This design was run with a modified .lib file in place of the original IHP SG13G2 PDK's. Gate delays, capacitances and power were changed (see the excerpt below), so these are not the results of the original IHP SG13G2. The PDK's .lef, .gds and wire RC files are unchanged.

### config.mk
export PLATFORM = ihp-sg13g2
export DESIGN_NAME = mem_access_unit_flat
export DESIGN_NICKNAME = d
export VERILOG_FILES = /design/src/rtl/mem_access_unit_if.sv /design/src/rtl/mem_access_unit.sv /design/src/flat_wrapper.sv
export SDC_FILE = /design/constraint.sdc
export NUM_CORES = 1
export LEC_CHECK = 0
export ABC_AREA = 0
export BUFFER_PORTS_ARGS = -buffer_cell sg13g2_buf_2
export CAP_MARGIN = 10
export CORE_MARGIN = 22
export CORE_UTILIZATION = 50
export CTS_CLUSTER_SIZE = 4
export DETAILED_ROUTE_END_ITERATION = 16
export LIB_FILES = /design/modified/sg13g2_stdcell_typ_1p20V_25C.lib
export PLACE_DENSITY_LB_ADDON = 0.2
export SLEW_MARGIN = 20
export SYNTH_ARGS = -nofsm -noshare
export SYNTH_HDL_FRONTEND = slang
export SYNTH_SLANG_ARGS = --single-unit
### constraint.sdc
create_clock -name clk -period 6.79 [get_ports clk]
set_input_delay 0.679 -clock clk [delete_from_list [all_inputs] [get_ports clk]]
set_output_delay 0.679 -clock clk [all_outputs]
set_load 0.01 [all_outputs]
### src/rtl/mem_access_unit_if.sv
// Data-memory bus between the MEM-stage access unit (master) and the data memory (slave).
// The request fields are held stable while dmem_req is high, until dmem_ready.
interface mem_access_unit_if #(
    parameter int XLEN = 32
);
    logic            dmem_req;
    logic            dmem_we;
    logic [XLEN-1:0] dmem_addr;
    logic [XLEN-1:0] dmem_wdata;
    logic [3:0]      dmem_wstrb;
    logic            dmem_ready;
    logic [XLEN-1:0] dmem_rdata;

    modport master (
        output dmem_req, dmem_we, dmem_addr, dmem_wdata, dmem_wstrb,
        input  dmem_ready, dmem_rdata
    );

    modport slave (
        input  dmem_req, dmem_we, dmem_addr, dmem_wdata, dmem_wstrb,
        output dmem_ready, dmem_rdata
    );
endinterface

### src/rtl/mem_access_unit.sv
// MEM-stage load/store controller: issues one variable-latency data-memory request per
// instruction, stalls the pipeline while it is outstanding, and formats store lanes / load data.
module mem_access_unit #(
    parameter int XLEN           = 32,
    parameter int TIMEOUT_CYCLES = 64
) (
    input  logic              clk,
    input  logic              reset,
    input  logic              flush,
    input  logic              MEM_valid,
    input  logic              MEM_memory_read,
    input  logic              MEM_memory_write,
    input  logic [2:0]        MEM_funct3,
    input  logic [XLEN-1:0]   MEM_alu_result,
    input  logic [XLEN-1:0]   MEM_rs2_data,
    mem_access_unit_if.master dmem,
    output logic              mem_stall,
    output logic [XLEN-1:0]   load_data,
    output logic              misaligned,
    output logic              access_fault
);
    localparam int CNT_W = $clog2(TIMEOUT_CYCLES + 1);

    typedef enum logic [1:0] {IDLE, BUSY, DONE} state_t;

    state_t          state_q, state_d;
    logic            req_q, req_d;
    logic            we_q, we_d;
    logic            flushed_q, flushed_d;
    logic            fault_q, fault_d;
    logic [XLEN-1:0] addr_q, addr_d;
    logic [XLEN-1:0] wdata_q, wdata_d;
    logic [XLEN-1:0] load_data_q, load_data_d;
    logic [3:0]      wstrb_q, wstrb_d;
    logic [1:0]      lo_q, lo_d;
    logic [2:0]      f3_q, f3_d;
    logic [CNT_W-1:0] cnt_q, cnt_d;

    logic            access, bad_align, bad_width;
    logic [XLEN-1:0] st_wdata, ld_ext;
    logic [3:0]      st_wstrb;
    logic [7:0]      rd_byte;
    logic [15:0]     rd_half;

    assign access = MEM_valid & (MEM_memory_read | MEM_memory_write) & ~flush;

    always_comb begin
        bad_align = ((MEM_funct3 == 3'b001 || MEM_funct3 == 3'b101) && MEM_alu_result[0]) ||
                    (MEM_funct3 == 3'b010 && MEM_alu_result[1:0] != 2'b00);
        bad_width = (MEM_funct3 == 3'b011) || (MEM_funct3 == 3'b110) || (MEM_funct3 == 3'b111) ||
                    (MEM_memory_write && (MEM_funct3 == 3'b100 || MEM_funct3 == 3'b101));
    end

    // Store data is replicated into every lane; the strobes pick the byte(s) actually written.
    always_comb begin
        st_wdata = '0;
        st_wstrb = 4'b0000;
        if (MEM_memory_write) begin
            case (MEM_funct3[1:0])
                2'b00: begin
                    st_wdata = {(XLEN/8){MEM_rs2_data[7:0]}};
                    st_wstrb = 4'b0001 << MEM_alu_result[1:0];
                end
                2'b01: begin
                    st_wdata = {(XLEN/16){MEM_rs2_data[15:0]}};
                    st_wstrb = 4'b0011 << MEM_alu_result[1:0];
                end
                default: begin
                    st_wdata = MEM_rs2_data;
                    st_wstrb = 4'b1111;
                end
            endcase
        end
    end

    // Lane select uses the latched low address bits, since the pipeline inputs are frozen but not ours.
    always_comb begin
        rd_byte = dmem.dmem_rdata[{lo_q, 3'b000} +: 8];
        rd_half = dmem.dmem_rdata[{lo_q[1], 4'b0000} +: 16];
        case (f3_q)
            3'b000:  ld_ext = {{(XLEN-8){rd_byte[7]}}, rd_byte};
            3'b001:  ld_ext = {{(XLEN-16){rd_half[15]}}, rd_half};
            3'b100:  ld_ext = {{(XLEN-8){1'b0}}, rd_byte};
            3'b101:  ld_ext = {{(XLEN-16){1'b0}}, rd_half};
            default: ld_ext = dmem.dmem_rdata;
        endcase
    end

    always_comb begin
        state_d     = state_q;
        req_d       = req_q;
        we_d        = we_q;
        addr_d      = addr_q;
        wdata_d     = wdata_q;
        wstrb_d     = wstrb_q;
        lo_d        = lo_q;
        f3_d        = f3_q;
        cnt_d       = cnt_q;
        flushed_d   = flushed_q;
        load_data_d = load_data_q;
        fault_d     = 1'b0;
        mem_stall   = 1'b0;
        misaligned  = 1'b0;
        case (state_q)
            IDLE: begin
                if (access) begin
                    if (bad_align || bad_width) begin
                        misaligned = 1'b1;
                    end else begin
                        req_d     = 1'b1;
                        we_d      = MEM_memory_write;
                        addr_d    = {MEM_alu_result[XLEN-1:2], 2'b00};
                        wdata_d   = st_wdata;
                        wstrb_d   = st_wstrb;
                        lo_d      = MEM_alu_result[1:0];
                        f3_d      = MEM_funct3;
                        cnt_d     = '0;
                        flushed_d = 1'b0;
                        mem_stall = 1'b1;
                        state_d   = BUSY;
                    end
                end
            end
            BUSY: begin
                // A flush cannot abandon the bus transaction; it only discards the result.
                mem_stall = 1'b1;
                cnt_d     = cnt_q + 1'b1;
                if (flush) flushed_d = 1'b1;
                if (dmem.dmem_ready) begin
                    req_d = 1'b0;
                    cnt_d = '0;
                    if (flush || flushed_q) begin
                        state_d = IDLE;
                    end else begin
                        if (!we_q) load_data_d = ld_ext;
                        state_d = DONE;
                    end
                end else if (cnt_q == CNT_W'(TIMEOUT_CYCLES - 1)) begin
                    req_d   = 1'b0;
                    fault_d = 1'b1;
                    cnt_d   = '0;
                    state_d = IDLE;
                end
            end
            DONE: state_d = IDLE;
            default: state_d = IDLE;
        endcase
    end

    always_ff @(posedge clk or posedge reset) begin
        if (reset) begin
            state_q     <= IDLE;
            req_q       <= 1'b0;
            we_q        <= 1'b0;
            addr_q      <= '0;
            wdata_q     <= '0;
            wstrb_q     <= 4'b0000;
            lo_q        <= 2'b00;
            f3_q        <= 3'b000;
            cnt_q       <= '0;
            flushed_q   <= 1'b0;
            load_data_q <= '0;
            fault_q     <= 1'b0;
        end else begin
            state_q     <= state_d;
            req_q       <= req_d;
            we_q        <= we_d;
            addr_q      <= addr_d;
            wdata_q     <= wdata_d;
            wstrb_q     <= wstrb_d;
            lo_q        <= lo_d;
            f3_q        <= f3_d;
            cnt_q       <= cnt_d;
            flushed_q   <= flushed_d;
            load_data_q <= load_data_d;
            fault_q     <= fault_d;
        end
    end

    assign dmem.dmem_req   = req_q;
    assign dmem.dmem_we    = we_q;
    assign dmem.dmem_addr  = addr_q;
    assign dmem.dmem_wdata = wdata_q;
    assign dmem.dmem_wstrb = wstrb_q;
    assign load_data       = load_data_q;
    assign access_fault    = fault_q;
endmodule

### src/flat_wrapper.sv
// flat-port wrapper written by rule: the top's interface ports become plain ports
module mem_access_unit_flat 
#(
    parameter int XLEN           = 32,
    parameter int TIMEOUT_CYCLES = 64
)
  (clk, reset, flush, MEM_valid, MEM_memory_read, MEM_memory_write, MEM_funct3, MEM_alu_result, MEM_rs2_data, mem_stall, load_data, misaligned, access_fault, dmem_dmem_req, dmem_dmem_we, dmem_dmem_addr, dmem_dmem_wdata, dmem_dmem_wstrb, dmem_dmem_ready, dmem_dmem_rdata);
  mem_access_unit_if #(.XLEN(XLEN)) dmem_i ();
  input  logic clk;
  input  logic reset;
  input  logic flush;
  input  logic MEM_valid;
  input  logic MEM_memory_read;
  input  logic MEM_memory_write;
  input  logic [2:0] MEM_funct3;
  input  logic [XLEN-1:0] MEM_alu_result;
  input  logic [XLEN-1:0] MEM_rs2_data;
  output logic mem_stall;
  output logic [XLEN-1:0] load_data;
  output logic misaligned;
  output logic access_fault;
  output wire logic [$bits(dmem_i.dmem_req)-1:0] dmem_dmem_req;
  output wire logic [$bits(dmem_i.dmem_we)-1:0] dmem_dmem_we;
  output wire logic [$bits(dmem_i.dmem_addr)-1:0] dmem_dmem_addr;
  output wire logic [$bits(dmem_i.dmem_wdata)-1:0] dmem_dmem_wdata;
  output wire logic [$bits(dmem_i.dmem_wstrb)-1:0] dmem_dmem_wstrb;
  input wire logic [$bits(dmem_i.dmem_ready)-1:0] dmem_dmem_ready;
  input wire logic [$bits(dmem_i.dmem_rdata)-1:0] dmem_dmem_rdata;
  assign dmem_dmem_req = dmem_i.dmem_req;
  assign dmem_dmem_we = dmem_i.dmem_we;
  assign dmem_dmem_addr = dmem_i.dmem_addr;
  assign dmem_dmem_wdata = dmem_i.dmem_wdata;
  assign dmem_dmem_wstrb = dmem_i.dmem_wstrb;
  assign dmem_i.dmem_ready = dmem_dmem_ready;
  assign dmem_i.dmem_rdata = dmem_dmem_rdata;
  mem_access_unit #(.XLEN(XLEN), .TIMEOUT_CYCLES(TIMEOUT_CYCLES)) u_core (.clk(clk), .reset(reset), .flush(flush), .MEM_valid(MEM_valid), .MEM_memory_read(MEM_memory_read), .MEM_memory_write(MEM_memory_write), .MEM_funct3(MEM_funct3), .MEM_alu_result(MEM_alu_result), .MEM_rs2_data(MEM_rs2_data), .dmem(dmem_i), .mem_stall(mem_stall), .load_data(load_data), .misaligned(misaligned), .access_fault(access_fault));
endmodule
### ihp-sg13g2_excerpts/config.mk
# Some lines of ihp-sg13g2/config.mk
# A value set with ?= is a default, which the design's own settings replace.
export DONT_USE_CELLS += \
sg13g2_lgcp_1 \
sg13g2_sighold \
sg13g2_slgcp_1 \
sg13g2_dfrbp_2
export MIN_ROUTING_LAYER    ?= Metal2
export MAX_ROUTING_LAYER    ?= Metal5
### ihp-sg13g2_excerpts/tech.lef
# Some lines of ihp-sg13g2/lef/sg13g2_tech.lef
LAYER Metal2
  TYPE ROUTING ;
  DIRECTION VERTICAL ;
  PITCH 0.48 ;
  WIDTH 0.20 ;
END Metal2
LAYER Metal3
  TYPE ROUTING ;
  DIRECTION HORIZONTAL ;
  PITCH 0.42 ;
  WIDTH 0.20 ;
END Metal3
LAYER Metal4
  TYPE ROUTING ;
  DIRECTION VERTICAL ;
  PITCH 0.48 ;
  WIDTH 0.20 ;
END Metal4
LAYER Metal5
  TYPE ROUTING ;
  DIRECTION HORIZONTAL ;
  PITCH 0.42 ;
  WIDTH 0.20 ;
END Metal5
# Some lines of ihp-sg13g2/lef/sg13g2_stdcell.lef
SITE CoreSite
  CLASS CORE ;
  SIZE 0.48 BY 3.78 ;
END CoreSite
### ihp-sg13g2_excerpts/setRC.tcl
# Some lines of ihp-sg13g2/setRC.tcl
# kohm/um and pF/um, for estimates until the routed wires are extracted.
set_layer_rc -layer Metal2 -resistance 2.53519E-03 -capacitance 1.69121E-04
set_layer_rc -layer Metal3 -resistance 1.54329E-03 -capacitance 1.82832E-04
set_layer_rc -layer Metal4 -resistance 6.31424E-04 -capacitance 1.66454E-04
set_layer_rc -layer Metal5 -resistance 6.84051E-04 -capacitance 8.57431E-05
set_wire_rc -signal -resistance 2.07259E-03 -capacitance 1.73072E-04
set_wire_rc -clock -resistance 2.48603E-03 -capacitance 1.44812E-04
### ihp-sg13g2_excerpts/modified/cells.lib
/* modified .lib: these are not the original PDK's values */
/* Excerpt of the modified library that the flow read. Cells: for some kinds of gate, the type with
   the most total area after synthesis of run 1. It also covers part of the worst setup path after
   synthesis of run 1. Delay tables are given for some arcs of that path, cut to the rows and
   columns near its slews and loads. The other tables are samples, cut to their first index points.
   Everything else is left out. */
/* /design/modified/sg13g2_stdcell_typ_1p20V_25C.lib (modified) */
library (sg13g2_stdcell_typ_1p20V_25C) {
  delay_model : table_lookup;
  capacitive_load_unit (1,pf);
  leakage_power_unit : "1pW";
  time_unit : "1ns";
  voltage_unit : "1V";
  input_threshold_pct_fall : 50;
  input_threshold_pct_rise : 50;
  nom_voltage : 1.2;
  output_threshold_pct_fall : 50;
  output_threshold_pct_rise : 50;
  slew_lower_threshold_pct_fall : 20;
  slew_lower_threshold_pct_rise : 20;
  slew_upper_threshold_pct_fall : 80;
  slew_upper_threshold_pct_rise : 80;
  power_lut_template (POWER_7x7ds1) {
    variable_1 : input_transition_time;
    variable_2 : total_output_net_capacitance;
  }
  lu_table_template (TIMING_DELAY_7x7ds1) {
    variable_1 : input_net_transition;
    variable_2 : total_output_net_capacitance;
  }
  power_lut_template (passive_POWER_7x1ds1) {
    variable_1 : input_transition_time;
  }
  cell (sg13g2_a22oi_1) {
    area : 10.8486;
    cell_leakage_power : 52.7687;
    pin (Y) {
      direction : "output";
      function : "!((A1*A2)+(B1*B2))";
      timing () {
        related_pin : "A1";
        timing_sense : negative_unate;
        timing_type : combinational;
        cell_rise (TIMING_DELAY_7x7ds1) {
          index_1 ("0.0186, 0.0966, 0.174");
          index_2 ("0.001, 0.0234, 0.039");
          values ( \
            "0.0405565, 0.139162, 0.206806", \
            "0.061521, 0.164142, 0.232065", \
            "0.0739879, 0.184934, 0.253465" \
          );
        }
      }
      internal_power () {
        related_pin : "B2";
        rise_power (POWER_7x7ds1) {
          index_1 ("0.0186, 0.0966, 0.174");
          index_2 ("0.001, 0.0234, 0.039");
          values ( \
            "0.00298599, 0.00326795, 0.00325434", \
            "0.00268042, 0.00300703, 0.00307675", \
            "0.0027409, 0.00298463, 0.00297478" \
          );
        }
      }
    }
    pin (A1) {
      direction : "input";
      capacitance : 0.00310361;
    }
    pin (A2) {
      direction : "input";
      capacitance : 0.00309569;
    }
    pin (B1) {
      direction : "input";
      capacitance : 0.00303787;
    }
    pin (B2) {
      direction : "input";
      capacitance : 0.00301539;
    }
  }
  cell (sg13g2_and2_1) {
    area : 9.072;
    cell_leakage_power : 101.831;
    pin (X) {
      direction : "output";
      function : "(A*B)";
      timing () {
        related_pin : "A";
        timing_sense : positive_unate;
        timing_type : combinational;
        cell_rise (TIMING_DELAY_7x7ds1) {
          index_1 ("0.0186, 0.0966, 0.174");
          index_2 ("0.001, 0.0234, 0.039");
          values ( \
            "0.0682864, 0.139134, 0.184149", \
            "0.101442, 0.173292, 0.218228", \
            "0.123199, 0.195901, 0.241069" \
          );
        }
      }
    }
    pin (A) {
      direction : "input";
      capacitance : 0.00287309;
    }
    pin (B) {
      direction : "input";
      capacitance : 0.00286582;
    }
  }
  cell (sg13g2_buf_1) {
    area : 7.2576;
    cell_leakage_power : 54.0553;
    pin (X) {
      direction : "output";
      function : "A";
    }
    pin (A) {
      direction : "input";
      capacitance : 0.00176544;
    }
  }
  cell (sg13g2_buf_2) {
    area : 9.072;
    pin (X) {
      direction : "output";
      function : "A";
      timing () {
        related_pin : "A";
        timing_sense : positive_unate;
        timing_type : combinational;
        cell_fall (TIMING_DELAY_7x7ds1) {
          index_1 ("0.0186, 0.0966");
          index_2 ("0.001, 0.0468");
          values ( \
            "0.0622687, 0.125019", \
            "0.0992753, 0.163352" \
          );
        }
      }
    }
    pin (A) {
      direction : "input";
      capacitance : 0.00204302;
    }
  }
  cell (sg13g2_dfrbpq_1) {
    area : 48.9888;
    cell_leakage_power : 331.835;
    pin (Q) {
      direction : "output";
      function : "IQ";
      timing () {
        related_pin : "CLK";
        timing_sense : non_unate;
        timing_type : rising_edge;
        cell_rise (TIMING_DELAY_7x7ds1) {
          index_1 ("0.0186, 0.0966, 0.174");
          index_2 ("0.001, 0.0234");
          values ( \
            "0.184448, 0.261436", \
            "0.228782, 0.306448", \
            "0.259071, 0.336595" \
          );
        }
      }
    }
    pin (CLK) {
      direction : "input";
      capacitance : 0.00315744;
      internal_power () {
        rise_power (passive_POWER_7x1ds1) {
          index_1 ("0.0186, 0.0966, 0.174");
          values ( \
            "0.0154655, 0.0149247, 0.0149617" \
          );
        }
      }
    }
    pin (D) {
      direction : "input";
      capacitance : 0.00161837;
    }
    pin (RESET_B) {
      direction : "input";
      capacitance : 0.00579879;
    }
    ff (IQ,IQN) {
      clear : "RESET_B'";
      clocked_on : "CLK";
      next_state : "D";
    }
  }
  cell (sg13g2_inv_1) {
    area : 5.4432;
    cell_leakage_power : 27.7214;
    pin (Y) {
      direction : "output";
      function : "!(A)";
      timing () {
        related_pin : "A";
        timing_sense : negative_unate;
        timing_type : combinational;
        cell_rise (TIMING_DELAY_7x7ds1) {
          index_1 ("0.0186, 0.0966");
          index_2 ("0.001, 0.0234");
          values ( \
            "0.0158348, 0.0653706", \
            "0.0306717, 0.0980818" \
          );
        }
      }
    }
    pin (A) {
      direction : "input";
      capacitance : 0.0030395;
    }
  }
  cell (sg13g2_mux2_1) {
    area : 18.144;
    cell_leakage_power : 105.926;
    pin (X) {
      direction : "output";
      function : "(!S*A0)+(S*A1)";
      timing () {
        related_pin : "A0";
        timing_sense : positive_unate;
        timing_type : combinational;
        cell_rise (TIMING_DELAY_7x7ds1) {
          index_1 ("0.0186, 0.0966");
          index_2 ("0.001, 0.0234");
          values ( \
            "0.0653205, 0.123709", \
            "0.0946831, 0.153347" \
          );
        }
      }
      internal_power () {
        related_pin : "S";
        rise_power (POWER_7x7ds1) {
          index_1 ("0.0186, 0.0966, 0.174");
          index_2 ("0.001, 0.0234, 0.039");
          values ( \
            "0.008986, 0.0093628, 0.00939002", \
            "0.00889558, 0.00925326, 0.00931108", \
            "0.00886469, 0.00915228, 0.00921327" \
          );
        }
      }
    }
    pin (A0) {
      direction : "input";
      capacitance : 0.00261372;
    }
    pin (A1) {
      direction : "input";
      capacitance : 0.00271153;
    }
    pin (S) {
      direction : "input";
      capacitance : 0.00474729;
    }
  }
  cell (sg13g2_nand2_1) {
    area : 7.2576;
    cell_leakage_power : 51.1847;
    pin (Y) {
      direction : "output";
      function : "!(A*B)";
      timing () {
        related_pin : "A";
        timing_sense : negative_unate;
        timing_type : combinational;
        cell_rise (TIMING_DELAY_7x7ds1) {
          index_1 ("0.0186, 0.0966");
          index_2 ("0.001, 0.0234");
          values ( \
            "0.0274888, 0.105101", \
            "0.0528838, 0.156711" \
          );
        }
      }
    }
    pin (A) {
      direction : "input";
      capacitance : 0.00346312;
    }
    pin (B) {
      direction : "input";
      capacitance : 0.00357374;
    }
  }
  cell (sg13g2_nor2b_1) {
    area : 9.072;
    cell_leakage_power : 69.0367;
    pin (Y) {
      direction : "output";
      function : "!(A+!B_N)";
    }
    pin (A) {
      direction : "input";
      capacitance : 0.00350818;
    }
    pin (B_N) {
      direction : "input";
      capacitance : 0.00271912;
    }
  }
  cell (sg13g2_nor3_1) {
    area : 9.072;
    pin (Y) {
      direction : "output";
      function : "!(A+B+C)";
      timing () {
        related_pin : "C";
        timing_sense : negative_unate;
        timing_type : combinational;
        cell_fall (TIMING_DELAY_7x7ds1) {
          index_1 ("0.0966, 0.174");
          index_2 ("0.001, 0.0234, 0.039");
          values ( \
            "0.0531142, 0.133776, 0.174358", \
            "0.0669875, 0.172241, 0.219904" \
          );
        }
      }
    }
    pin (A) {
      direction : "input";
      capacitance : 0.00361318;
    }
    pin (B) {
      direction : "input";
      capacitance : 0.00362671;
    }
    pin (C) {
      direction : "input";
      capacitance : 0.00347851;
    }
  }
  cell (sg13g2_nor3_2) {
    area : 16.3296;
    pin (Y) {
      direction : "output";
      function : "!(A+B+C)";
      timing () {
        related_pin : "B";
        timing_sense : negative_unate;
        timing_type : combinational;
        cell_rise (TIMING_DELAY_7x7ds1) {
          index_1 ("0.0186, 0.0966, 0.174");
          index_2 ("0.001, 0.0468");
          values ( \
            "0.0724612, 0.301722", \
            "0.0999528, 0.334307", \
            "0.116262, 0.363636" \
          );
        }
      }
    }
    pin (A) {
      direction : "input";
      capacitance : 0.00691163;
    }
    pin (B) {
      direction : "input";
      capacitance : 0.00690216;
    }
    pin (C) {
      direction : "input";
      capacitance : 0.00668622;
    }
  }
  cell (sg13g2_nor4_2) {
    area : 21.7728;
    pin (Y) {
      direction : "output";
      function : "!(A+B+C+D)";
      timing () {
        related_pin : "B";
        timing_sense : negative_unate;
        timing_type : combinational;
        cell_rise (TIMING_DELAY_7x7ds1) {
          index_1 ("0.0186, 0.0966");
          index_2 ("0.001, 0.0468, 0.078");
          values ( \
            "0.11917, 0.426954, 0.63361", \
            "0.147585, 0.456857, 0.663926" \
          );
        }
      }
    }
    pin (A) {
      direction : "input";
      capacitance : 0.00691066;
    }
    pin (B) {
      direction : "input";
      capacitance : 0.00686059;
    }
    pin (C) {
      direction : "input";
      capacitance : 0.00680647;
    }
    pin (D) {
      direction : "input";
      capacitance : 0.00664076;
    }
  }
  cell (sg13g2_o21ai_1) {
    area : 9.072;
    cell_leakage_power : 53.1888;
    pin (Y) {
      direction : "output";
      function : "!((A1+A2)*B1)";
      timing () {
        related_pin : "A1";
        timing_sense : negative_unate;
        timing_type : combinational;
        cell_rise (TIMING_DELAY_7x7ds1) {
          index_1 ("0.0186, 0.0966, 0.174");
          index_2 ("0.001, 0.0234, 0.039");
          values ( \
            "0.0441154, 0.147594, 0.218449", \
            "0.0629299, 0.168981, 0.240024", \
            "0.0751634, 0.187285, 0.258587" \
          );
        }
      }
    }
    pin (A1) {
      direction : "input";
      capacitance : 0.00404586;
    }
    pin (A2) {
      direction : "input";
      capacitance : 0.00400872;
    }
    pin (B1) {
      direction : "input";
      capacitance : 0.00385156;
    }
  }
  cell (sg13g2_or2_1) {
    area : 9.072;
    cell_leakage_power : 63.1923;
    pin (X) {
      direction : "output";
      function : "(A+B)";
      timing () {
        related_pin : "A";
        timing_sense : positive_unate;
        timing_type : combinational;
        cell_rise (TIMING_DELAY_7x7ds1) {
          index_1 ("0.0186, 0.0966");
          index_2 ("0.001, 0.0234");
          values ( \
            "0.057494, 0.124788", \
            "0.095401, 0.163229" \
          );
        }
      }
    }
    pin (A) {
      direction : "input";
      capacitance : 0.001975;
    }
    pin (B) {
      direction : "input";
      capacitance : 0.0018377;
    }
  }
  cell (sg13g2_tielo) {
    area : 7.2576;
    cell_leakage_power : 39.3366;
    pin (L_LO) {
      direction : "output";
      function : "0";
    }
  }
}
(results with the modified .lib)
# Yosys cells after proc, flatten, opt, wreduce, memory -nomap -nowiden
# Index checks and enable logic that the tools add are counted.
[totals]
reg_bits = 116
elab_cells = 97
[op_classes]
add_sub_neg = 1
eq_ne = 17
n_shift = 4
muxes = 34
n_bitwise = 7
reduce_logical = 22
[op_table]
columns = ["cell", "n"]
rows = [
  ["32-bit one-hot mux with 4 select lines", 1],
  ["32-bit one-hot mux with 2 select lines", 1],
  ["32-bit two-way mux", 1],
  ["32-bit by 6-bit variable part select with 16-bit output", 1],
  ["32-bit by 6-bit variable part select with 8-bit output", 1],
  ["7-bit two-way mux", 4],
  ["3-bit == test (second input constant)", 6],
  ["1-bit two-way mux", 15],
  ["7-bit one-hot mux with 2 select lines", 1],
  ["4-bit AND reduction", 3],
  ["2-bit two-way mux", 5],
  ["3-bit AND reduction", 3],
  ["1-bit logical OR", 8],
  ["4-bit one-hot mux with 2 select lines", 1],
  ["7-bit by 1-bit adder with 7-bit output (second input constant)", 1],
  ["7-bit by 6-bit == test with 1-bit output (second input constant)", 1],
  ["3-bit by 1-bit == test with 1-bit output (second input constant)", 2],
  ["3-bit by 2-bit == test with 1-bit output (second input constant)", 2],
  ["1-bit one-hot mux with 2 select lines", 3],
  ["2-bit by 1-bit == test with 1-bit output (second input constant)", 2],
  ["2-bit logical NOT", 2],
  ["4-bit two-way mux", 1],
  ["2-bit inequality test (second input constant)", 2],
  ["1-bit inverter", 4],
  ["10 further kinds", 14],
]

# Depth between registers and ports, before layout
# Gate-level depths: netlist of run 1.
[depth]
depth_word = 8
ltp_mapped = 7

# Least setup slack after synthesis of run 1
# OpenSTA, ideal clock, no wires.
[synth_timing]
path_type = "input port to output port"
from = "input port MEM_alu_result[0]"
to = "output port mem_stall"
arrival_time_ns = 1.297
setup_slack_ns = 4.814
path_stages = 4
n_path_buf = 1
path_cell_list = "buf_2 -> nor4_2 -> nor3_1 -> nor3_2"
[synth_between]
elab_chain_cells = 7
elab_cells_between_ends = 8
classes_between = "mux (3); reduce/logical (5)"
[synth_rtl]
columns = ["item", "line", "rtl"]
rows = [
  ["start, declared", "flat_wrapper.sv:16", "input logic [XLEN-1:0] MEM_alu_result;"],
  ["2-bit nonzero test", "mem_access_unit.sv:49", "(MEM_funct3 == 3'b010 && MEM_alu_result[1:0] != 2'b00);"],
  ["1-bit logical AND", "mem_access_unit.sv:49", ""],
  ["1-bit logical OR (*)", "mem_access_unit.sv:48", "bad_align = ((MEM_funct3 == 3'b001 || MEM_funct3 == 3'b101) && MEM_alu_result[0]) ||"],
  ["1-bit logical OR (*)", "mem_access_unit.sv:107", "if (bad_align || bad_width) begin"],
  ["1-bit two-way mux (*)", "mem_access_unit.sv:107", ""],
  ["1-bit two-way mux (*)", "mem_access_unit.sv:106", "if (access) begin"],
  ["1-bit one-hot mux with 2 select lines (*)", "mem_access_unit.sv:104", "case (state_q)"],
  ["end, declared", "flat_wrapper.sv:18", "output logic mem_stall;"],
]
# Every way passes the cells marked *; elsewhere a longest branch is shown, timed or not.

# Final worst setup path of run 1
[layout_timing]
from = "input port MEM_funct3[0]"
to = "output port mem_stall"
[layout_between]
elab_chain_cells = 8
elab_cells_between_ends = 20
classes_between = "eq/ne (7); mux (3); reduce/logical (10)"
[layout_rtl]
columns = ["item", "line", "rtl"]
rows = [
  ["start, declared", "flat_wrapper.sv:15", "input logic [2:0] MEM_funct3;"],
  ["3-bit by 1-bit == test with 1-bit output (tied with other cells)", "mem_access_unit.sv:48", ""],
  ["1-bit logical OR, on equally long branches", "mem_access_unit.sv:48, mem_access_unit.sv:50, mem_access_unit.sv:51", ""],
  ["1-bit logical AND (tied with other cells)", "mem_access_unit.sv:48", ""],
  ["1-bit logical OR, on equally long branches", "mem_access_unit.sv:48, mem_access_unit.sv:50", ""],
  ["1-bit logical OR (*)", "mem_access_unit.sv:107", ""],
  ["1-bit two-way mux (*)", "mem_access_unit.sv:107", ""],
  ["1-bit two-way mux (*)", "mem_access_unit.sv:106", ""],
  ["1-bit one-hot mux with 2 select lines (*)", "mem_access_unit.sv:104", ""],
]
# Marked as above.

# The excerpt's cells in the synthesized netlist of run 1
[synth_cells_by_type]
columns = ["cell", "n", "area_um2"]
rows = [
  ["dfrbpq_1", 116, 5682.7],
  ["mux2_1", 110, 1995.8],
  ["a22oi_1", 38, 412.2],
  ["and2_1", 37, 335.7],
  ["inv_1", 38, 206.8],
  ["buf_1", 25, 181.4],
  ["nor2b_1", 18, 163.3],
  ["o21ai_1", 18, 163.3],
  ["buf_2", 12, 108.9],
  ["nand2_1", 12, 87.1],
  ["nor4_2", 2, 43.5],
  ["or2_1", 3, 27.2],
  ["nor3_1", 2, 18.1],
  ["nor3_2", 1, 16.3],
  ["tielo", 1, 7.3],
  ["types not in the excerpt (16)", 92, 1061.4],
  ["total", 525, 10511.2],
]

# Cell delays on the worst setup path before layout of run 1
# OpenSTA, ideal clock, no wires.
[synth_launch]
path_type = "input port to output port"
port_arrival_ns = 0.6790
[synth_path_arcs]
columns = ["cell", "arc", "edge_in_out", "input_slew_ns", "output_load_pF", "arc_delay_ns"]
rows = [
  ["buf_2", "A -> X", "fall -> fall", 0.0000, 0.0239, 0.0846],
  ["nor4_2", "B -> Y", "fall -> rise", 0.0494, 0.0072, 0.1719],
  ["nor3_1", "C -> Y", "rise -> fall", 0.1391, 0.0069, 0.0855],
  ["nor3_2", "B -> Y", "fall -> rise", 0.0588, 0.0384, 0.2759],
]
[synth_path_end]
arrival_time_ns = 1.2969
required_time_ns = 6.1110
setup_slack_ns = 4.8141

(results with the modified .lib)
==> flow_summary.json, run 1 <==
{
  "status": "complete, but fails checks",
  "failed_checks": "max-fanout violations",
  "grt_max_degree": 17,
  "crit_required_ns": 6.11,
  "ys_seq_area_share_pct": 54.1,
  "dpl_cell_area_um2": 12400,
  "synthCells": 525,
  "period_share_pct": 33.6,
  "cts_resized": 0,
  "synthFlopType": "dfrbpq_1",
  "cts-root-buf": "buf_8",
  "fin_nets": 909,
  "hold_class": "flip-flop to flip-flop",
  "fin_crit_ns": 2.28,
  "wl_um": 25100,
  "grt_usage_pct": 9.30,
  "dieWidth_um": 189,
  "die_h_um": 189,
  "rows": 38,
  "setup_viol": 0,
  "crit_path_end_kind": "primary output",
  "power_density_nw_per_um2": 222,
  "drtAntennaViolNets": 0,
  "drc_errors": 0,
  "fin_setup_tns_ns": 0,
  "yosys_warnings": 1,
  "syn_area_um2": 10500,
  "whs_ns": 0.294,
  "rsz0062_at_grt": "false",
  "drt-initial-drc-count": 277,
  "max_slew.worst_pin.slew_ns": 0.511,
  "hold_viol_final": 0,
  "clkSinkCount": 116,
  "first_global_vias": 5225,
  "cts_hold_buf": 0,
  "peakVddDrop_uv": 2230,
  "clk_pin_slew_ns": 0.02,
  "vias_per_cell": 5.97,
  "cp_slowest_stage_delay_ns": 0.33,
  "cts-buffers-inserted": 49,
  "dieArea_um2": 35700,
  "cp_slowest_cell": "nor3_2",
  "maxSlewHeadroom_pct": 79.6,
  "initial_utilization_pct": 50.7,
  "metal2_length_um": 13900,
  "post-cts-setup-buffers": 0,
  "p_leak_nw": 335,
  "gp_congestion": 0.582,
  "synth.distinct_cells": 31,
  "hpwl_um": 20400,
  "cts_tree": "done",
  "maxSlewViolCount": 0,
  "areaGrowthSynthToFinish_pct": 33.0,
  "cts_buffer_depth": 3,
  "drv_fanout": 1,
  "synth_top_area_share_pct": 54.1,
  "syn_avg_cell_area_um2": 20.0,
  "finalClockSkew_ns": 0.00802,
  "criticalPathCategory": "input pin to primary output",
  "grt_overflow": 0,
  "grt_pass1_wl_um": 37700,
  "antenna_found_initial": 0,
  "crit_path_cell_trace": "buf_2 -> nor4_2 -> nor3_1 -> nor3_2 -> buf_2",
  "wl_per_cell_um": 30.9,
  "metal4WireLength_um": 421,
  "clkLatencyLatePin_ns": 0.34,
  "synthTopCellsByCount": "116 x dfrbpq_1, 110 x mux2_1, 38 x a22oi_1, 38 x inv_1, 37 x and2_1",
  "synth_largest_area_cell": "dfrbpq_1",
  "vias": 4854,
  "yosysMostFrequentCell": "dfrbpq_1",
  "maxCapViolCount": 0,
  "fmax_mhz": 438,
  "final_area_um2": 14000,
  "drive_above_1_share_pct": 32.2,
  "num_tap_cells": 0,
  "ys_ff_latch": 116,
  "startpoint_type": "input pin",
  "io_pins": 211,
  "critical_path.most_common_cell": "buf_2",
  "crit_fanout": 8,
  "htree_num_levels": 5,
  "wl_metal3_um": 10800,
  "cp.arrival_ns": 1.60,
  "placement.io_buffers": 208,
  "num_antenna_cells": 0,
  "ys_top_cells_by_area": "dfrbpq_1 54%, mux2_1 19%, a22oi_1 3.9%",
  "design.core.area_um2": 20800,
  "dr.pass1.iters": 5
}
-- where the power goes --
group / switching (mW) / internal [mW]
clock network: 0.255 / 0.618
logic: 0.239 / 0.238
registers: 0.0795 / 1.67
total: 0.574 / 2.53
-- cell usage in the layout (no fill, tap or decap), types with 18 or more instances in the layout --
| cell | count |
|---|---|
| a21oi_1 | 27 |
| a22oi_1 | 38 |
| and2_1 | 37 |
| buf_1 | 62 |
| buf_2 | 208 |
| buf_8 | 33 |
| dfrbpq_1 | 116 |
| inv_1 | 50 |
| mux2_1 | 110 |
| nor2b_1 | 18 |
| o21ai_1 | 18 |
-- flip-flops by register name (all words and copies together), names as in the netlist --
| name | count |
|---|---|
| u_core.dmem.dmem_we | 1 |
| u_core.dmem.dmem_wdata | 32 |
| u_core.dmem.dmem_req | 1 |
| u_core.state_q | 2 |
| u_core.dmem.dmem_addr | 30 |
| u_core.flushed_q | 1 |
| u_core.f3_q | 3 |
| u_core.lo_q | 2 |
| u_core.access_fault | 1 |
| u_core.cnt_q | 7 |
| u_core.load_data | 32 |
| u_core.dmem.dmem_wstrb | 4 |
-- kinds of logic (layout without fill, tap and decap cells) --
family | Yosys count | after routing | synth area share [%]
AO/OA/AOI/OAI | 103 | 103 | 10.4
buffers and inverters | 82 | 369 | 6.21
flip-flops | 116 | 116 | 54.1
multiplexers | 111 | 111 | 19.4
other | 1 | 2 | 0.0690
AND/OR/NAND/NOR | 112 | 112 | 9.94
-- cell type report --
class                           count  area, um2
Fill cell                         989       6770
Sequential cell                   116       5680
Multi-Input combinational cell    326       4170
Timing Repair Buffer              270       2340
Clock buffer                       49       1500
Inverter                           38        207
Clock inverter                     12       65.3
Tie cell                            2       14.5
-- worst paths after layout --
check | from | end | slack (ns) | cells past startpoint
min | u_core.cnt_q[6] | u_core.cnt_q[6] | 0.29 | 2
min reg2reg | u_core.cnt_q[6] | u_core.cnt_q[6] | 0.29 | 2
min in group asynchronous | reset | u_core.cnt_q[2] | 0.64 | 2
max reg2reg | u_core.state_q[0] | u_core.load_data[4] | 4.98 | 7
max | MEM_funct3[0] | mem_stall | 4.51 | 5
max in group asynchronous | reset | u_core.dmem.dmem_addr[14] | 5.04 | 6
-- stage by stage --
stage | power, mW | utilization [%] | std cells | worst slack [ns]
final | 3.10 | 67.4 | 813 | 4.51
after global routing | 3.21 | 67.4 | 813 | 4.45
after CTS | 3.12 | 67.4 | 813 | 4.51
after detailed placement | 2.24 | 59.8 | 752 | 4.30
after global placement | 2.23 | 59.8 | 752 | 4.38
after floorplan | 2.02 | - | 526 | 4.06
-- per-layer routing --
layer   up-vias  track usage, %  share of wire, %
Metal1     2491               -                 -
Metal3       92            14.3                43
Metal4        0          0.0125               1.7
Metal5        -               0                 0
Metal2     2271            24.0                55
-- critical path, delay by kind of cell --
family	cells	cell delay, ns
buf+inv	2	0.30
simple gates	3	0.63
No activity file was read; power rests on OpenSTA's default activity.
==> run 2: changes to the inputs <==
==> constraint.sdc (replaced) <==
create_clock -name clk -period 2.3 [get_ports clk]
set_input_delay 0.23 -clock clk [delete_from_list [all_inputs] [get_ports clk]]
set_output_delay 0.23 -clock clk [all_outputs]
set_load 0.01 [all_outputs]
(results with the modified .lib)
==> flow_summary.json, run 2 (same netlist as run 1, synthesis figures left out) <==
{
  "drt-initial-drc-count": 334,
  "clkLatencyLatePin_ns": 0.34,
  "final_common_cell": "buf_2",
  "initial_utilization_pct": 50.7,
  "drc_errors": 0,
  "antenna_found_initial": 0,
  "io_pins": 211,
  "power_frac_clock_pct": 28.3,
  "cts-root-buf": "buf_8",
  "crit_path_cell_trace": "nor2b_1 -> nand3_1 -> buf_1 -> buf_1 -> nand2_1 -> o21ai_1",
  "failed_checks": "max-fanout violations",
  "fin_crit_ns": 1.64,
  "rows": 38,
  "fmax_mhz": 610,
  "cp.arrival_ns": 1.83,
  "seq_area_um2": 5680,
  "p_seq_share_pct": 56.4,
  "design.core.area_um2": 20800,
  "first_global_vias": 5182,
  "placement.io_buffers": 208,
  "crit_path_end_kind": "flip-flop",
  "p_leak_nw": 333,
  "hold_viol_final": 0,
  "drtAntennaViolNets": 0,
  "post-cts-setup-buffers": 0,
  "critPathTopFamily": "simple AND/OR/NAND/NOR gates",
  "layout_common_cells": "210 x buf_2, 116 x dfrbpq_1, 110 x mux2_1",
  "gp_congestion": 0.579,
  "grt_usage_pct": 9.37,
  "cp.depth": 6,
  "dieWidth_um": 189,
  "dr.pass1.iters": 4,
  "cp_slowest_stage_delay_ns": 0.40,
  "htree_num_levels": 5,
  "finalClockSkew_ns": 0.00727,
  "cp_slowest_cell": "nand3_1",
  "vias_per_cell": 5.92,
  "grt_max_degree": 17,
  "num_antenna_cells": 0,
  "status": "complete, but fails checks",
  "reg2reg_slack_ns": 0.66,
  "clkSinkCount": 116,
  "path_buf_inv": 2,
  "sw_frac_of_total_pct": 18.6,
  "fin_nets": 916,
  "period_share_pct": 71.2,
  "setup_viol": 0,
  "reg2reg_depth": 6,
  "startpoint_type": "flip-flop",
  "max_slew.worst_pin.slew_ns": 0.464,
  "cts_resized": 0,
  "cts-buffers-inserted": 49,
  "crit_fanout": 8,
  "hold_class": "input pin to flip-flop",
  "fin_setup_tns_ns": 0,
  "peakVddDrop_uv": 4990,
  "maxSlewViolCount": 0,
  "dieArea_um2": 35700,
  "power_switching_mw": 1.71,
  "wl_per_cell_um": 30.9,
  "cts_hold_buf": 0,
  "grt_pass1_wl_um": 37400,
  "die_h_um": 189,
  "clk_pin_slew_ns": 0.02,
  "grt_overflow": 0,
  "drive_above_1_share_pct": 32.2,
  "maxCapViolCount": 0,
  "whs_path_depth": 2,
  "wl_um": 25400,
  "whs_ns": 0.0799,
  "critical_path.most_common_cell": "buf_1",
  "cts_tree": "done",
  "vias": 4852,
  "drv_fanout": 1,
  "cts_buffer_depth": 3,
  "crit_required_ns": 2.50,
  "intPower_mw": 7.47,
  "num_tap_cells": 0,
  "criticalPathCategory": "flip-flop to flip-flop",
  "fillers": 981,
  "maxSlewHeadroom_pct": 81.5,
  "areaGrowthSynthToFinish_pct": 33.5,
  "utilization_pct": 67.6,
  "rsz0062_at_grt": "false",
  "multi_input_area_um2": 4170,
  "hpwl_um": 20300,
  "power_density_nw_per_um2": 654,
  "pwr-share-comb_pct": 15.3
}
==> run 2: cell count changes in the layout (fill, tap and decap cells not counted) <==
cell | before | now
buf_1 | 62 | 67
buf_2 | 208 | 210
==> run 2: worst paths after layout <==
path,from,to
worst min-delay path,MEM_alu_result[15],u_core.dmem.dmem_addr[15]
worst min register to register,u_core.cnt_q[6],u_core.cnt_q[6]
min in group asynchronous,reset,u_core.dmem.dmem_addr[27]
worst max register to register,u_core.state_q[0],u_core.load_data[0]
worst max-delay path,u_core.state_q[0],u_core.load_data[0]
max in group asynchronous,reset,u_core.dmem.dmem_addr[14]
==> run 2: stage by stage <==
step	cell area (um2)	cells	setup WS (ns)	power, mW
after floorplan	10500	526	0.0196	5.96
after detailed placement	12500	759	0.572	6.62
final	14000	820	0.661	9.17
after global placement	12500	759	0.628	6.58
after global routing	14000	820	0.525	9.50
after CTS	14000	820	0.656	9.22
==> run 2: power groups by stage <==
stage / sequential (mW) / combinational [mW] / clock, mW
3_3_place_gp: 5.19 / 1.39 / 0
3_5_place_dp: 5.20 / 1.42 / 0
2_1_floorplan: 5.25 / 0.707 / 0
4_1_cts: 5.18 / 1.43 / 2.61
6_report: 5.17 / 1.41 / 2.59
5_1_grt: 5.23 / 1.55 / 2.72
==> run 2: area by class of cell <==
class	count	share of cell area (%)
inverters	38	1.47
tie cells	2	0.103
repair buffers	277	17.0
clock buffers	49	10.7
multi-input cells	326	29.7
clock inverters	12	0.465
flip-flops and latches	116	40.5
==> run 2: per-layer routing <==
| metal | global-route usage, % | up-vias | routed length [um] |
|---|---|---|---|
| Metal2 | 24.3 | 2241 | 13600 |
| Metal3 | 14.3 | 106 | 10900 |
| Metal4 | 0.0626 | 0 | 833 |
| Metal5 | 0 | - | 0 |
| Metal1 | - | 2505 | - |
==> run 3: changes to the inputs <==
--- a/config.mk
+++ b/config.mk
@@ -5,7 +5,7 @@
 export SDC_FILE = /design/constraint.sdc
 export NUM_CORES = 1
 export LEC_CHECK = 0
-export ABC_AREA = 0
+export ABC_AREA = 1
 export BUFFER_PORTS_ARGS = -buffer_cell sg13g2_buf_2
 export CAP_MARGIN = 10
 export CORE_MARGIN = 22
==> constraint.sdc (replaced) <==
create_clock -name clk -period 1.62 [get_ports clk]
set_input_delay 0.162 -clock clk [delete_from_list [all_inputs] [get_ports clk]]
set_output_delay 0.162 -clock clk [all_outputs]
set_load 0.01 [all_outputs]
(results with the modified .lib)
==> flow_summary.json, run 3 <==
{
  "criticalPathCategory": "input pin to flip-flop",
  "status": "complete, but fails checks",
  "cts_tree": "done",
  "max_slew.worst_pin.slew_ns": 0.307,
  "clk_pin_slew_ns": 0.03,
  "syn_avg_cell_area_um2": 17.5,
  "syn_area_um2": 10400,
  "fin_nets": 1020,
  "hold_class": "input pin to flip-flop",
  "synth.distinct_cells": 28,
  "num_antenna_cells": 0,
  "dieWidth_um": 188,
  "final_common_cell": "buf_2",
  "htree_num_levels": 5,
  "ys_top_cells_by_area": "dfrbpq_1 55%, mux2_1 9.1%, o21ai_1 6.1%",
  "p_leak_nw": 297,
  "fin_total_pwr_mw": 13.0,
  "clkLatencyLatePin_ns": 0.33,
  "fmax_mhz": 670,
  "grt_max_degree": 17,
  "drt-initial-drc-count": 330,
  "drtAntennaViolNets": 0,
  "yosys_warnings": 1,
  "hold_viol_final": 0,
  "synth_largest_area_cell": "dfrbpq_1",
  "crit_path_end_kind": "flip-flop",
  "synthFlopType": "dfrbpq_1",
  "setup_viol": 0,
  "drive_above_1_share_pct": 30.6,
  "drc_errors": 0,
  "finalClockSkew_ns": 0.00573,
  "antenna_found_initial": 0,
  "first_global_vias": 5667,
  "initial_utilization_pct": 51.6,
  "failed_checks": "max-fanout violations",
  "design.core.area_um2": 20100,
  "whs_ns": 0.0182,
  "cts-buffers-inserted": 49,
  "synthCells": 591,
  "maxCapViolCount": 0,
  "crit_required_ns": 1.82,
  "wl_per_cell_um": 29.0,
  "yosysMostFrequentCell": "dfrbpq_1",
  "io_pins": 211,
  "cp.arrival_ns": 1.69,
  "dieArea_um2": 35300,
  "placement.io_buffers": 208,
  "crit_fanout": 7,
  "cts-root-buf": "buf_8",
  "synthTopCellsByCount": "116 x dfrbpq_1, 87 x nand2_1, 70 x o21ai_1",
  "maxSlewHeadroom_pct": 87.7,
  "grt_overflow": 0,
  "die_h_um": 188,
  "peakVddDrop_uv": 16400,
  "vias": 5354,
  "fillers": 899,
  "wl_um": 26800,
  "cts_buffer_depth": 3,
  "startpoint_type": "input pin",
  "ys_ff_latch": 116,
  "drv_fanout": 1,
  "fin_setup_tns_ns": 0,
  "hpwl_um": 21100,
  "areaGrowthSynthToFinish_pct": 38.3,
  "period_share_pct": 92.1,
  "maxSlewViolCount": 0,
  "utilization_pct": 71.4,
  "fin_crit_ns": 1.49,
  "vias_per_cell": 5.79,
  "gp_congestion": 0.615,
  "rows": 37,
  "dr.pass1.iters": 4,
  "rsz0062_at_grt": "false",
  "pre_cts_ws_ns": 0.134,
  "synth_top_area_share_pct": 54.8,
  "post-cts-setup-buffers": 0,
  "layout_common_cells": "217 x buf_2, 116 x dfrbpq_1, 87 x nand2_1",
  "num_tap_cells": 0,
  "grt_usage_pct": 10.0,
  "ys_seq_area_share_pct": 54.8,
  "power_density_nw_per_um2": 905,
  "grt_pass1_wl_um": 40200,
  "clkSinkCount": 116,
  "setup_ws_ns": 0.128
}
-- run 3: cell type report --
cell class                      count  area, um2  area share (%)
Inverter                           47        269            1.87
Timing Repair Buffer              312       2900            20.3
Clock inverter                     12       65.3           0.456
Tie cell                            2       14.5           0.101
Sequential cell                   116       5680            39.6
Clock buffer                       49       1500            10.5
Multi-Input combinational cell    386       3900            27.2
-- run 3: report_power, final --
part	switching (mW)	internal (mW)
logic	1.05	0.894
registers	0.328	7.03
clock network	1.07	2.59
-- run 3: metal layers --
| layer | GRT usage [%] | wire length [um] |
|---|---|---|
| Metal5 | 0 | 0 |
| Metal2 | 24.7 | 13800 |
| Metal4 | 0.414 | 909 |
| Metal3 | 16.0 | 12100 |
-- run 3: path summary, 6_finish.rpt --
check                                         from                         to  slack, ns  cells past startpoint
worst min-delay path            MEM_alu_result[23]  u_core.dmem.dmem_addr[23]       0.02                      2
worst max-delay path                         flush  u_core.dmem.dmem_addr[15]       0.13                      9
worst max register to register   u_core.state_q[1]       u_core.load_data[16]       0.23                      8
worst min register to register     u_core.cnt_q[6]            u_core.cnt_q[6]       0.29                      2
max in group asynchronous                    reset  u_core.dmem.dmem_addr[25]       0.96                      4
min in group asynchronous                    reset        u_core.load_data[0]       0.26                      3
-- run 3: logic make-up after synthesis --
kind of cell           Yosys count  synth area share (%)
other                            1                0.0700
AND/OR/NAND/NOR                179                  14.0
AO/OA/AOI/OAI                  155                  14.4
buffers and inverters           88                  7.58
flip-flops                     116                  54.8
multiplexers                    52                  9.10
-- run 3: metrics by stage --
stage / cells / area [um2]
2_1_floorplan: 592 / 10400
3_3_place_gp: 836 / 12300
3_5_place_dp: 836 / 12300
4_1_cts: 919 / 14200
5_1_grt: 924 / 14300
6_report: 924 / 14300
-- run 3: what timing repair did --
item / in CTS / in global routing
hold endpoints to repair: 22 / 5
gates resized for setup: 0 / 1
setup endpoints to repair: 0 / 25
hold buffers: 22 / 5
-- run 3: critical path, cell delays in order --
cell and delay [ns]:
dlygate4sd3_1 0.37, buf_2 0.10, nor2b_1 0.08, o21ai_1 0.06, nor3_1 0.20, nand2b_2 0.26, buf_2 0.16, buf_1 0.16
mux2_1 0.14
